`src/rtl/load_store_unit_if.sv`:
```
// Request/response handshake and data-memory bus of the load/store unit.
// slave = the unit itself; master = execute stage plus data memory.
interface load_store_unit_if;
  logic        req_valid;
  logic        req_ready;
  logic        req_we;
  logic [2:0]  req_funct3;
  logic [31:0] req_addr;
  logic [31:0] req_wdata;
  logic        resp_valid;
  logic [31:0] resp_rdata;
  logic        resp_err;
  logic        mem_write;
  logic [31:0] mem_addr;
  logic [31:0] mem_wdata;
  logic [31:0] mem_rdata;

  // Handshake: a request transfers on a rising edge where req_valid && req_ready;
  // upstream holds the request stable until then. resp_valid is a one-cycle pulse.
  modport slave (
    input  req_valid, req_we, req_funct3, req_addr, req_wdata, mem_rdata,
    output req_ready, resp_valid, resp_rdata, resp_err, mem_write, mem_addr, mem_wdata
  );

  modport master (
    output req_valid, req_we, req_funct3, req_addr, req_wdata, mem_rdata,
    input  req_ready, resp_valid, resp_rdata, resp_err, mem_write, mem_addr, mem_wdata
  );
endinterface

```
`src/rtl/load_store_unit.sv`:
```
// RISC-V load/store unit: turns byte/half/word accesses into word accesses on a
// word-addressed memory, with read-modify-write for sub-word stores.
module load_store_unit #(
  parameter int MEM_BYTES   = 1024,
  parameter int RANGE_CHECK = 1
) (
  input  logic               clk,
  input  logic               rst_n,
  load_store_unit_if.slave   bus,
  output logic [2:0]         dbg_state
);

  typedef enum logic [2:0] {
    IDLE  = 3'd0,
    LOAD  = 3'd1,
    MERGE = 3'd2,
    WRITE = 3'd3,
    ERR   = 3'd4
  } state_t;

  state_t      state;
  logic [2:0]  lat_f3;
  logic [31:0] lat_addr;
  logic [15:0] lat_wdata;
  logic        resp_valid_q;
  logic [31:0] resp_rdata_q;
  logic        resp_err_q;
  logic [31:0] mem_wdata_q;

  function automatic logic req_bad(input logic we, input logic [2:0] f3,
                                   input logic [31:0] addr);
    logic bad;
    bad = 1'b0;
    if (we) begin
      if (f3 != 3'b000 && f3 != 3'b001 && f3 != 3'b010) bad = 1'b1;
    end else begin
      if (f3 == 3'b011 || f3 == 3'b110 || f3 == 3'b111) bad = 1'b1;
    end
    if (f3[1:0] == 2'b01 && addr[0]) bad = 1'b1;
    if (f3[1:0] == 2'b10 && addr[1:0] != 2'b00) bad = 1'b1;
    if (RANGE_CHECK != 0 && addr >= 32'(MEM_BYTES)) bad = 1'b1;
    return bad;
  endfunction

  // Little-endian lane select followed by sign or zero extension.
  function automatic logic [31:0] load_ext(input logic [2:0] f3, input logic [1:0] off,
                                           input logic [31:0] w);
    logic [7:0]  b;
    logic [15:0] h;
    logic [31:0] r;
    b = w[{off, 3'b000} +: 8];
    h = off[1] ? w[31:16] : w[15:0];
    case (f3)
      3'b000:  r = {{24{b[7]}}, b};
      3'b001:  r = {{16{h[15]}}, h};
      3'b100:  r = {24'd0, b};
      3'b101:  r = {16'd0, h};
      default: r = w;
    endcase
    return r;
  endfunction

  function automatic logic [31:0] merge_word(input logic [2:0] f3, input logic [1:0] off,
                                             input logic [31:0] w, input logic [15:0] wd);
    logic [31:0] r;
    r = w;
    if (f3[1:0] == 2'b00) r[{off, 3'b000} +: 8] = wd[7:0];
    else if (off[1])      r[31:16] = wd;
    else                  r[15:0]  = wd;
    return r;
  endfunction

  always_ff @(posedge clk or negedge rst_n) begin
    if (!rst_n) begin
      state        <= IDLE;
      lat_f3       <= 3'd0;
      lat_addr     <= 32'd0;
      lat_wdata    <= 16'd0;
      resp_valid_q <= 1'b0;
      resp_rdata_q <= 32'd0;
      resp_err_q   <= 1'b0;
      mem_wdata_q  <= 32'd0;
    end else begin
      resp_valid_q <= 1'b0;
      case (state)
        IDLE: begin
          if (bus.req_valid) begin
            lat_f3    <= bus.req_funct3;
            lat_addr  <= bus.req_addr;
            lat_wdata <= bus.req_wdata[15:0];
            if (req_bad(bus.req_we, bus.req_funct3, bus.req_addr)) begin
              state <= ERR;
            end else if (!bus.req_we) begin
              state <= LOAD;
            end else if (bus.req_funct3 == 3'b010) begin
              // Full-word store needs no read, so its data goes straight out.
              mem_wdata_q <= bus.req_wdata;
              state       <= WRITE;
            end else begin
              state <= MERGE;
            end
          end
        end
        LOAD: begin
          resp_valid_q <= 1'b1;
          resp_rdata_q <= load_ext(lat_f3, lat_addr[1:0], bus.mem_rdata);
          resp_err_q   <= 1'b0;
          state        <= IDLE;
        end
        MERGE: begin
          mem_wdata_q <= merge_word(lat_f3, lat_addr[1:0], bus.mem_rdata, lat_wdata);
          state       <= WRITE;
        end
        WRITE: begin
          resp_valid_q <= 1'b1;
          resp_rdata_q <= 32'd0;
          resp_err_q   <= 1'b0;
          state        <= IDLE;
        end
        ERR: begin
          resp_valid_q <= 1'b1;
          resp_rdata_q <= 32'd0;
          resp_err_q   <= 1'b1;
          state        <= IDLE;
        end
        default: state <= IDLE;
      endcase
    end
  end

  // Decoded from state so an asynchronous reset drops the write strobe at once.
  assign bus.mem_write  = (state == WRITE);
  assign bus.req_ready  = (state == IDLE);
  assign bus.mem_addr   = (state == IDLE) ? 32'd0 : {lat_addr[31:2], 2'b00};
  assign bus.mem_wdata  = mem_wdata_q;
  assign bus.resp_valid = resp_valid_q;
  assign bus.resp_rdata = resp_rdata_q;
  assign bus.resp_err   = resp_err_q;
  assign dbg_state      = state;

endmodule

```
`src/flat_wrapper.sv`:
```
// flat-port wrapper written by rule: the top's interface ports become plain ports
module load_store_unit_flat 
#(
  parameter int MEM_BYTES   = 1024,
  parameter int RANGE_CHECK = 1
)
  (clk, rst_n, dbg_state, bus_req_valid, bus_req_we, bus_req_funct3, bus_req_addr, bus_req_wdata, bus_mem_rdata, bus_req_ready, bus_resp_valid, bus_resp_rdata, bus_resp_err, bus_mem_write, bus_mem_addr, bus_mem_wdata);
  load_store_unit_if bus_i ();
  input  logic clk;
  input  logic rst_n;
  output logic [2:0] dbg_state;
  input wire logic [$bits(bus_i.req_valid)-1:0] bus_req_valid;
  input wire logic [$bits(bus_i.req_we)-1:0] bus_req_we;
  input wire logic [$bits(bus_i.req_funct3)-1:0] bus_req_funct3;
  input wire logic [$bits(bus_i.req_addr)-1:0] bus_req_addr;
  input wire logic [$bits(bus_i.req_wdata)-1:0] bus_req_wdata;
  input wire logic [$bits(bus_i.mem_rdata)-1:0] bus_mem_rdata;
  output wire logic [$bits(bus_i.req_ready)-1:0] bus_req_ready;
  output wire logic [$bits(bus_i.resp_valid)-1:0] bus_resp_valid;
  output wire logic [$bits(bus_i.resp_rdata)-1:0] bus_resp_rdata;
  output wire logic [$bits(bus_i.resp_err)-1:0] bus_resp_err;
  output wire logic [$bits(bus_i.mem_write)-1:0] bus_mem_write;
  output wire logic [$bits(bus_i.mem_addr)-1:0] bus_mem_addr;
  output wire logic [$bits(bus_i.mem_wdata)-1:0] bus_mem_wdata;
  assign bus_i.req_valid = bus_req_valid;
  assign bus_i.req_we = bus_req_we;
  assign bus_i.req_funct3 = bus_req_funct3;
  assign bus_i.req_addr = bus_req_addr;
  assign bus_i.req_wdata = bus_req_wdata;
  assign bus_i.mem_rdata = bus_mem_rdata;
  assign bus_req_ready = bus_i.req_ready;
  assign bus_resp_valid = bus_i.resp_valid;
  assign bus_resp_rdata = bus_i.resp_rdata;
  assign bus_resp_err = bus_i.resp_err;
  assign bus_mem_write = bus_i.mem_write;
  assign bus_mem_addr = bus_i.mem_addr;
  assign bus_mem_wdata = bus_i.mem_wdata;
  load_store_unit #(.MEM_BYTES(MEM_BYTES), .RANGE_CHECK(RANGE_CHECK)) u_core (.clk(clk), .rst_n(rst_n), .bus(bus_i), .dbg_state(dbg_state));
endmodule
```
`config.mk`:
```
export PLATFORM = asap7
export DESIGN_NAME = load_store_unit_flat
export DESIGN_NICKNAME = d
export VERILOG_FILES = /design/src/rtl/load_store_unit_if.sv /design/src/rtl/load_store_unit.sv /design/src/flat_wrapper.sv
export SDC_FILE = /design/constraint.sdc
export NUM_CORES = 1
export LEC_CHECK = 0
export BUFFER_PORTS_ARGS = -buffer_cell BUFx2_ASAP7_75t_R
export CAP_MARGIN = 0
export CORE_MARGIN = 0.5
export CORE_UTILIZATION = 40
export CORNER = TC
export CTS_CLUSTER_DIAMETER = 25
export DETAILED_ROUTE_END_ITERATION = 6
export PLACE_DENSITY = 0.66
export SLEW_MARGIN = 25
export SYNTH_ARGS = -nofsm -noshare
export SYNTH_HDL_FRONTEND = slang
export SYNTH_SLANG_ARGS = --single-unit
```
`constraint.sdc`:
```
# times in ps, capacitances in fF
create_clock -name clk -period 282 [get_ports clk]
set_clock_uncertainty 5 [all_clocks]
set_input_delay 28.2 -clock clk [delete_from_list [all_inputs] [get_ports clk]]
set_output_delay 28.2 -clock clk [all_outputs]
set_load 5 [all_outputs]
```
======== Word-level counts from Yosys, hierarchy flattened ========
Cells that the tools add are included.
word-level totals
  flip-flop bits (word level) ............. 120
  logic and storage cells ................. 79
cells by class
  add/sub/neg operators ................... 1
  order comparisons ....................... 1
  equal/unequal tests ..................... 19
  shifts and indexed selects .............. 3
  mux-type cells .......................... 28
  reductions and logical operators ........ 19
operators with widths
  kind                      count
  $mux W32                  6
  $pmux W32 S2              2
  $pmux W32 S4              1
  $mux W16                  3
  $bwmux W32                1
  $ge A32 B11 Y1 const B    1
  $shift A8 B7 Y32 const A  1
  $shiftx A32 B6 Y8         1
  $shiftx A8 B7 Y32         1
  $eq A3 B3 Y1 const B      5
  $eq A3 B2 Y1 const B      4
  $mux W1                   10
  $mux W3                   3
  $reduce_bool A2 Y1        4
  $neg A5 Y7                1
  $eq A3 B1 Y1 const B      2
  $logic_not A3 Y1          2
  $ne A2 B2 Y1 const B      3
  $pmux W3 S2               1
  $reduce_and A5 Y1         1
  $logic_and A1 B1 Y1       4
  $reduce_or A2 Y1          2
  $ne A3 B1 Y1 const B      1
  $ne A3 B2 Y1 const B      1
  other kinds (9)           10

======== Logic depth before layout (Yosys ltp) ========
Gate-level depths: netlist (run 1).
  depth in word-level cells ............... 13
  gate-level depth with buffers ........... 8
  mapped depth without buffers ............ 5

======== Least setup slack after synthesis (run 1) ========
Ideal clock, no wire load.
  kind .................................... register -> register
  start ................................... reg u_core.lat_addr[1]
  end ..................................... reg u_core.resp_rdata_q[10], in the netlist u_core.bus.resp_rdata[10]
  library setup time ...................... 28.4 ps
  arrival time ............................ 249.5 ps
  setup slack ............................. -0.9 ps
  stages on the path, launching flop included .. 7
  buffers on the path ..................... 2
  clock period less this slack ............ 282.9 ps
  cell sequence ........................... DFFASRHQNx1 BUFx6f BUFx4f OA211x2 OR4x1 OA211x2 OAI22x1
between the ends
  word-level cells in the longest chain between the ends .. 3
  elaborated cells between the ends (all ways) .. 4
ends and longest elaborated chain
  element                                        RTL line                                      RTL
  from (decl)                                    load_store_unit.sv:23                         logic [31:0] lat_addr;
  from (signal assigned)                         load_store_unit.sv:89                         lat_addr <= bus.req_addr;
  $shiftx A32 B6 Y8 or $mux W16 (tied branches)  load_store_unit.sv:51, load_store_unit.sv:52
  $pmux W32 S4 *                                 load_store_unit.sv:53                         case (f3)
  $pmux W32 S2 *                                 load_store_unit.sv:85                         case (state)
  to (signal assigned)                           load_store_unit.sv:106                        resp_rdata_q <= load_ext(lat_f3, lat_addr[1:0], bus.mem_rdata);
  to (decl)                                      load_store_unit.sv:26                         logic [31:0] resp_rdata_q;
Every way passes the cells marked *; elsewhere a longest branch is shown, timed or not.
A chain may end at the register's enable or synchronous reset.

======== Worst setup path in the final report (run 1) ========
  start ................................... reg u_core.lat_addr[1]
  end ..................................... reg u_core.resp_rdata_q[14], in the netlist u_core.bus.resp_rdata[14]
Same word-level chain as after synthesis.

==> results of run 1 <==
-- layout by cell type (no fill, tap or decap), types with 7 or more instances in the layout --
master / n
AND2x2: 20
AND3x1: 15
AO21x1: 75
AO221x1: 11
AO222x2: 7
AO22x2: 7
AO32x1: 7
AOI21x1: 17
AOI22x1: 23
BUFx10: 22
BUFx2: 380
BUFx3: 59
BUFx6f: 43
DFFASRHQNx1: 120
INVx1: 106
NAND2x1: 39
NOR2x1: 67
NOR2x2: 13
OA211x2: 66
OA21x2: 33
OAI21x1: 15
OAI22x1: 24
OR2x2: 11
OR3x1: 18
OR4x1: 8
TIEHIx1: 120
-- final timing paths --
check	startpoint	endpoint	slack, ps	cells after the start
min in group asynchronous	rst_n	u_core.bus.mem_wdata[31]	5	5
worst min-delay path	bus_mem_rdata[18]	u_core.bus.resp_rdata[18]	2	5
worst min register to register	u_core.bus.resp_rdata[16]	u_core.bus.resp_rdata[16]	51	1
max in group asynchronous	rst_n	u_core.dbg_state[0]	198	5
worst max-delay path	u_core.lat_addr[1]	u_core.bus.resp_rdata[14]	-14	6
worst max register to register	u_core.lat_addr[1]	u_core.bus.resp_rdata[14]	-14	6
-- power by group through the flow --
stage	Combinational, mW	Clock, mW	Sequential (mW)
2_1_floorplan	0.366	0	0.476
3_3_place_gp	0.490	0	0.484
3_5_place_dp	0.492	0	0.484
4_1_cts	0.571	0.577	0.477
5_1_grt	0.615	0.595	0.482
6_report	0.593	0.577	0.480
-- registers in the layout (all words and copies together), names as in the netlist --
name,flops
u_core.bus.mem_wdata,32
u_core.bus.resp_err,1
u_core.bus.resp_rdata,32
u_core.bus.resp_valid,1
u_core.dbg_state,3
u_core.lat_addr,32
u_core.lat_f3,3
u_core.lat_wdata,16
-- area by class of cell --
type                    instances  share of cell area, %
inverters                     111                   3.16
clock inverters                 4                  0.202
well taps                     120                   2.21
flip-flops and latches        120                   28.7
tie cells                     122                   3.37
clock buffers                  27                   3.13
repair buffers                486                   25.7
multi-input cells             495                   33.6
-- routing by layer --
metal  vias to the layer above  part of all wire [%]  wire length [um]
M3                         744                    51              1600
M2                        5486                    35              1090
M1                        3744                     -                 -
M4                         103                    12               387
M7                           -                     0                 0
M6                           0                     0                 0
M5                           0                   2.2                70
-- repair_timing --
action,CTS,global route
setup buffers,7,5
gates resized for setup,71,46
gates cloned,1,5
pin swaps,3,18
endpoints found under the setup margin,93,110
hold buffers,204,4
endpoints found under the hold margin,144,4
-- per-stage QoR --
step	hold WS, ps	total power [mW]	worst slack, ps	std cells
CTS	0.00772	1.63	-11.0	1473
finish	2.04	1.65	-13.9	1485
floorplan	2.04	0.842	0.811	917
global placement	39.0	0.974	-9.90	1230
global route	0.0267	1.69	-19.1	1485
detailed placement	39.5	0.975	-10.1	1230
-- worst max-delay path, stage by stage (launching register included) --
cell,delay [ps]
DFFASRHQNx1,67
BUFx3,32
NAND2x1,12
OA211x2,37
OR4x1,53
OA211x2,49
OAI22x1,15
-- logic make-up (layout without fill, tap and decap cells) --
| group | Yosys count | count (layout) | share of synthesized area (%) |
|---|---|---|---|
| buffers and inverters | 180 | 628 | 10.0 |
| AND/OR/NAND/NOR | 204 | 204 | 17.0 |
| flip-flops | 120 | 120 | 41.9 |
| other | 2 | 122 | 0.0807 |
| AO/OA/AOI/OAI | 291 | 291 | 30.9 |
==> results.md, run 1 <==
* Yosys cell types at 37
* Starting Density at roughly two fifths
* NetSw at 0.563 mW
* CP Launch Type: register
* DRC at 0
* Relative slew slack at between 50% and 60%
* Max cap viols at 0
* Int Pwr at approximately 1.1 mW
* Crit path arrival time at 350 ps
* Critical path class: reg2reg
* Post-synth ARST share at 100%
* Drt first pass iters at 4
* Gate power share at 35.9%
* Die ar. at 305 um^2
* Layout fillers at between 1,000 and 1,500
* Max Fclk at approximately 3400 MHz
* Multi-input gate area at 53.2 um^2
* Root Buffer: BUFx4
* Period minus WS final at roughly 300 ps
* Largest net degree at the start of global routing at 42
* Worst setup margin at -13.9 ps
* CTS tree: built
* Hold WC Path Type: in2reg
* List of most frequent post-synthesis cells: DFFASRHQNx1 (120), INVx1 (109), NOR2x1 (80)
* Initial drt markers at 229
* Most common cell in the netlist: DFFASRHQNx1
* LEAKAGE at approximately 130 nW
* Row count at 60
* Register area at 45.5 um^2
* Run status: complete, but fails checks
* Peak supply drop at 5.11 mV
* Port Buffer Count at 203
* I/O pins at 206
* Remaining global-route overflow at 0
* Clk pwr share at about a third
* Synth Flop Type: DFFASRHQNx1
* Sequential share of power at 29.1%
* Placer Congestion at 0.603
* Area grow syn2layout at 46.2%
* Die Height at 17.5 um
* CTS sink cnt at 120
* Hold Fails Final Rpt at 0
* Post-Route Utilization at 59.6%
* Synthesized flop and latch total at 120
* Drt wl/cell at 2.12 um
* Yosys synthesis warning count at 1
* First-pass GRT wire length at roughly 4700 um
* Inserted Clock Buffers at 17
* # diodes at 0
* Power per cell area at ~10,000 mW/mm^2
* Vias in the first global route at between 9,000 and 10,000
* Worst setup EP type: register
* Fin crit share at 105%
* Number of vias per cell at 6.79
* Unrepaired setup endpoints after global routing: yes
* Fin. max-slew vios at 0
* Finished Cell Area at 158 um^2
* Failing checks: negative setup slack
* Core area at 266 um^2
* Area contributors post-synth: DFFASRHQNx1 (42%), OA211x2 (7.1%), NOR2x1 (6.5%)
* Mapped Area at 108 um^2
* Post-DP Area at between 100 and 150 um^2
* Nets@finish at roughly 1,500
* Setup TNS at -600 ps
* Sw Ratio at 34.1%
* Sequential fraction of the synthesis area at 41.9%
* Final wirelength at 3150 um
* Die W at ~17 um
* Top cell type's share of synthesized area at around two fifths
* GRT M2 Usage at 27.9%
* Least-Margin Pin Slew at approximately 150 ps
* Skew-Pair Late Insertion Delay at about 85 ps
* Total GRT Usage at around 12%
* Setup-failing EPs final at between 70 and 80
* Antenna-violating nets left at 0
* Post-synth top area cell: DFFASRHQNx1
* DR vias at 10,077
* Crit-path max FO at 7
* H-tree Lvls at 4
* Crit path required time at 336 ps
* Worst-path clk slew at 15 ps
* Max Buffers Root-to-Sink at 2
* Layout cell share with drive strength beyond 1 at between 50% and 60%
* M3 Track Usage GR at 25.6%
* Mapped Cells at 797
* Hpwl dp at between 2000 and 2500 um
* GR peak layer: M2
* M4 Resource Use GR at 3.82%
* Syn_area_per_cell at between 0.1 and 0.15 um^2
(Power assumes the default switching activity.)
==> inputs of run 2 (changes only) <==
- PLACE_DENSITY: 0.66 -> unset
- clock period: 282 -> 310 ps (I/O delays scaled with it)
==> results.md, run 2 (synthesized netlist as in run 1, its figures left out) <==
* CP Launch Type: register (unchanged)
* GRT M2 Usage at 28.2% (was 27.9%)
* Area grow syn2layout at 41.7% (was 46.2%)
* Setup TNS at 0 ps (was -600 ps)
* Critical path class: reg2out (was reg2reg)
* M3 Track Usage GR at 25.0% (was 25.6%)
* Power per cell area at 9570 mW/mm^2 (was 10,400 mW/mm^2)
* Unrepaired setup endpoints after global routing: yes (unchanged)
* Number of vias per cell at 6.82 (was 6.79)
* First-pass GRT wire length at 4650 um (was 4680 um)
* Starting Density at 40.8% (unchanged)
* Period minus WS final at 304 ps
* Die Height at 17.5 um (unchanged)
* H-tree Lvls at 4 (unchanged)
* CTS sink cnt at 120 (unchanged)
* Antenna-violating nets left at 0 (unchanged)
* Run status: finished, final reports clean (was complete, but fails checks)
* Fin crit share at 98.1%
* Placer Congestion at 0.615 (was 0.603)
* Hpwl dp at 2190 um (was 2230 um)
* LEAKAGE at 122 nW (was 130 nW)
* Remaining global-route overflow at 0 (unchanged)
* Initial drt markers at 255 (was 229)
* Total GRT Usage at 12.1% (was 12.2%)
* Core area at 266 um^2 (unchanged)
* Worst-path clk slew at 15 ps (about the same)
* CTS tree: built (unchanged)
* DRC at 0 (unchanged)
* Drt wl/cell at 2.14 um (was 2.12 um)
* Inserted Clock Buffers at 17 (unchanged)
* Final Power at 1.47 mW (was 1.65 mW)
* DR vias at 9,856 (was 10,077)
* Commonest non-fill, non-tap cell in the layout: BUFx2 (unchanged)
* Die ar. at 305 um^2 (unchanged)
* Vias in the first global route at 8,902 (was 9,128)
* Most frequent cells in the layout: BUFx2 (369), DFFASRHQNx1 (120), TIEHIx1 (120), INVx1 (106), AO21x1 (76) (was BUFx2 (380), DFFASRHQNx1 (120), TIEHIx1 (120), INVx1 (106), AO21x1 (75))
* Crit path required time at 274 ps (was 336 ps)
* Crit-path max FO at 16 (was 7)
* Peak supply drop at 4.99 mV (was 5.11 mV)
* Nets@finish at 1,416 (was 1,456)
* Crit path arrival time at 268 ps (was 350 ps)
* Row count at 60 (unchanged)
* Largest net degree at the start of global routing at 53 (was 42)
* Hold WS at 2.84 ps (was 2.04 ps)
* # diodes at 0 (unchanged)
* Port Buffer Count at 203 (unchanged)
* Skew-Pair Late Insertion Delay at 83 ps (was 85 ps)
* Final wirelength at 3090 um (was 3150 um)
* Max cap viols at 0 (unchanged)
* Max Fclk at 3290 MHz
* Drt first pass iters at 4 (unchanged)
* M4 Resource Use GR at 4.10% (was 3.82%)
* Max Buffers Root-to-Sink at 2 (unchanged)
* Layout fillers at 1,476 (was 1,393)
* GR peak layer: M2 (unchanged)
* Hold WC Path Type: in2reg (unchanged)
* Fin. max-slew vios at 0 (unchanged)
* Least-Margin Pin Slew at 222 ps (was 145 ps)
* Hold Fails Final Rpt at 0 (unchanged)
* I/O pins at 206 (unchanged)
* Root Buffer: BUFx4 (unchanged)
* Setup-failing EPs final at 0 (was 73)
* Die W at 17.5 um (unchanged)
* Layout cell share with drive strength beyond 1 at 49.1% (was 50.8%)
* Relative slew slack at 30.8% (was 54.7%)
* Worst setup EP type: output pin (was register)
run 2: worst paths after layout:
kind / from / endpoint / slack, ps / cells after the start
max: u_core.dbg_state[1] / bus_mem_addr[18] / 6 / 4
min in group asynchronous: rst_n / u_core.bus.mem_wdata[14] / 9 / 5
min: bus_req_wdata[28] / u_core.bus.mem_wdata[28] / 3 / 5
max reg2reg: u_core.lat_addr[1] / u_core.bus.resp_rdata[9] / 11 / 6
max in group asynchronous: rst_n / u_core.bus.resp_rdata[11] / 193 / 5
min reg2reg: u_core.bus.resp_rdata[17] / u_core.bus.resp_rdata[17] / 51 / 1
run 2: worst max-delay path, cell delays in order (launching register included):
cell and delay (ps):
DFFASRHQNx1 64, AND3x4 39, BUFx16f 24, NOR2x1 18, BUFx3 26
run 2: layout make-up:
type / instances / area [um^2] / share of cell area [%]
multi-input cells: 495 / 53.0 / 34.5
flip-flops and latches: 120 / 45.5 / 29.6
repair buffers: 446 / 36.1 / 23.5
tie cells: 122 / 5.34 / 3.47
inverters: 111 / 4.96 / 3.22
clock buffers: 25 / 4.71 / 3.06
well taps: 120 / 3.50 / 2.28
clock inverters: 7 / 0.642 / 0.417
run 2: timing repair:
item | in CTS | in global routing
gates resized for setup | 15 | 63
endpoints found under the hold margin | 155 | 4
hold buffers | 191 | 4
setup endpoints to repair | 31 | 44
gates cloned | 0 | 1
pin swaps | 1 | 5
setup buffers | 3 | 6
run 2: per-layer routing:
| layer | share of wire, % | routed length, um |
|---|---|---|
| M2 | 36 | 1110 |
| M3 | 50 | 1560 |
| M4 | 12 | 358 |
| M5 | 2.1 | 66 |
| M6 | 0 | 0 |
| M7 | 0 | 0 |
run 2: power by group:
part | switching (mW) | internal (mW) | total [mW]
logic | 0.265 | 0.241 | 0.506
clock network | 0.207 | 0.320 | 0.527
registers | 0.0415 | 0.395 | 0.437
run 2: per-stage QoR:
step | cell area [um^2] | cells | setup slack [ps] | util (%)
final | 154 | 1446 | 5.82 | 57.8
after global routing | 154 | 1446 | -4.04 | 57.8
after CTS | 151 | 1435 | 2.33 | 56.7
after detailed placement | 131 | 1209 | 9.71 | 49.2
after global placement | 131 | 1209 | 12.7 | 49.2
after floorplan | 114 | 917 | 27.1 | -
==> inputs of run 3 (changes only) <==
- CORE_UTILIZATION: 40 -> 45
- CTS_CLUSTER_DIAMETER: 25 -> unset
- PLACE_DENSITY: unset -> 0.7
==> results.md, run 3 (synthesized netlist as in run 1, its figures left out) <==
* Die ar. at 273 um^2 (was 305 um^2)
* Most frequent cells in the layout: BUFx2 (374), DFFASRHQNx1 (120), TIEHIx1 (120), INVx1 (107), AO21x1 (75) (was BUFx2 (369), DFFASRHQNx1 (120), TIEHIx1 (120), INVx1 (106), AO21x1 (76))
* H-tree Lvls at 4 (unchanged)
* Period minus WS final at 308 ps (was 304 ps)
* Drt wl/cell at 2.14 um (about the same)
* Antenna-violating nets left at 0 (unchanged)
* Die W at 16.5 um (was 17.5 um)
* Worst hold start: bus_req_wdata[29] (was bus_req_wdata[28])
* Die Height at 16.5 um (was 17.5 um)
* Fin. max-slew vios at 0 (unchanged)
* Fin crit share at 99.3% (was 98.1%)
* Layout cell share with drive strength beyond 1 at 49.0% (was 49.1%)
* Hold path depth at 5 (unchanged)
* Flop-to-flop setup slack at 2 ps (was 11 ps)
* Crit-path max FO at 15 (was 16)
* Initial drt markers at 188 (was 255)
* Number of vias per cell at 6.91 (was 6.82)
* Hold WC Path Type: in2reg (unchanged)
* Worst-path clk slew at 15 ps (about the same)
* RR Endpoint: u_core.bus.mem_wdata[3] (was u_core.bus.resp_rdata[9])
* LEAKAGE at 120 nW (was 122 nW)
* # diodes at 0 (unchanged)
* CP Launch Type: register (unchanged)
* Worst Hold End: u_core.bus.mem_wdata[29] (was u_core.bus.mem_wdata[28])
* Max Buffers Root-to-Sink at 2 (unchanged)
* Crit path arrival time at 365 ps (was 268 ps)
* Worst setup margin at 2.26 ps (was 5.82 ps)
* Drt first pass iters at 4 (unchanged)
* Hpwl dp at 2090 um (was 2190 um)
* Skew-Pair Late Insertion Delay at 83 ps (about the same)
* Power per cell area at 9440 mW/mm^2 (was 9570 mW/mm^2)
* Worst setup EP type: register (was output pin)
* Total GRT Usage at 13.2% (was 12.1%)
* Remaining global-route overflow at 0 (unchanged)
* Final Power at 1.44 mW (was 1.47 mW)
* DRC at 0 (unchanged)
* CP cell instances: AND3x4, BUFx3, INVx1, OA21x2, NAND3x1, BUFx4, AO22x2 (was AND3x4, BUFx16f, NOR2x1, BUFx3)
* Slowest stage delay, CP at 63 ps (was 64 ps)
* DR vias at 9,928 (was 9,856)
* Relative slew slack at 56.0% (was 30.8%)
* Nets@finish at 1,413 (was 1,416)
* Max Fclk at 3250 MHz (was 3290 MHz)
* Commonest non-fill, non-tap cell in the layout: BUFx2 (unchanged)
* Critical path class: reg2reg (was reg2out)
* Root Buffer: BUFx4 (unchanged)
* Hold WS at 3.34 ps (was 2.84 ps)
* Vias in the first global route at 8,718 (was 8,902)
* Placer Congestion at 0.581 (was 0.615)
* Post-Route Utilization at 64.2% (was 57.8%)
* Crit path max-delay family: buffers and inverters (was flip-flops)
* Final cell count without fillers at 1,436 (was 1,446)
* Crit path required time at 368 ps (was 274 ps)
* Setup-failing EPs final at 0 (unchanged)
* Run status: finished, final reports clean (unchanged)
* First-pass GRT wire length at 4510 um (was 4650 um)
* Row count at 57 (was 60)
* Final wirelength at 3070 um (was 3090 um)
* CTS sink cnt at 120 (unchanged)
* Least-Margin Pin Slew at 141 ps (was 222 ps)
* Inserted Clock Buffers at 17 (unchanged)
* Hold Fails Final Rpt at 0 (unchanged)
* Peak supply drop at 4.39 mV (was 4.99 mV)
* CTS tree: built (unchanged)
* Largest net degree at the start of global routing at 50 (was 53)
* Placed Cells incl. Taps at 1,201 (was 1,209)
* Max cap viols at 0 (unchanged)
* Port Buffer Count at 203 (unchanged)
* Layout fillers at 1,227 (was 1,476)
* R2R depth at 7 (was 6)
* Reg2reg start: u_core.dbg_state[0] (was u_core.lat_addr[1])
* Area grow syn2layout at 40.7% (was 41.7%)
* Pre-CTS setup slack at 12.1 ps (was 9.71 ps)
* Core area at 238 um^2 (was 266 um^2)
* I/O pins at 206 (unchanged)
* Critical path's slowest cell: DFFASRHQNx1 (unchanged)
* Starting Density at 45.6% (was 40.8%)
* CP bufs+invs at 3 (was 2)
## run 3: cell type report
| cell class | instances | area [um^2] | share of cell area [%] |
|---|---|---|---|
| multi-input cells | 495 | 53.1 | 34.8 |
| flip-flops and latches | 120 | 45.5 | 29.8 |
| repair buffers | 443 | 35.4 | 23.2 |
| tie cells | 122 | 5.34 | 3.50 |
| inverters | 111 | 4.94 | 3.24 |
| clock buffers | 26 | 4.62 | 3.03 |
| well taps | 114 | 3.32 | 2.18 |
| clock inverters | 5 | 0.408 | 0.268 |
## run 3: metal layers
metal	vias up	GRT usage [%]	wire (um)
M7	-	0	0
M6	2	0	0
M5	2	2.32	59
M4	105	4.37	400
M3	786	27.2	1580
M2	5374	30.8	1030
M1	3659	-	-
## run 3: metrics by stage
stage / setup TNS [ps] / area [um^2]
floorplan: 0 / 114
global placement: 0 / 130
detailed placement: 0 / 130
CTS: 0 / 149
global route: -8.36 / 153
finish: 0 / 153
## run 3: worst max-delay path by stage
stage	start	to	slack, ps	cells after the start
finish	u_core.dbg_state[0]	u_core.bus.mem_wdata[3]	2	7
global route	u_core.dbg_state[1]	u_core.bus.mem_wdata[0]	-2	7
CTS	u_core.dbg_state[2]	bus_mem_addr[28]	0.008	4
detailed placement	u_core.lat_addr[1]	u_core.bus.resp_rdata[13]	12	6
global placement	u_core.lat_addr[1]	u_core.bus.resp_rdata[10]	14	6
floorplan	u_core.lat_addr[1]	u_core.bus.resp_rdata[10]	27	6
## run 3: worst reg2reg max path: cells and delay by family (launching register included)
| family | cells | stage delay (ps) |
|---|---|---|
| AO/OA/AOI/OAI | 2 | 62 |
| AND/OR/NAND/NOR | 2 | 68 |
| buffers and inverters | 3 | 90 |
| flip-flops | 1 | 63 |
## run 3: where the power goes
group / switching [mW] / internal (mW) / total (mW)
Sequential: 0.0430 / 0.396 / 0.439
Clock: 0.194 / 0.306 / 0.499
Combinational: 0.265 / 0.237 / 0.502
Total: 0.501 / 0.939 / 1.44
## run 3: repair_timing
action                                  4_1_cts  5_1_grt
endpoints found under the setup margin       31       36
resized for setup                            13       57
cloned                                        0        4
pin swaps                                     1        6
setup buffers                                 3        3
hold endpoints to repair                    145        7
hold buffers                                187        7
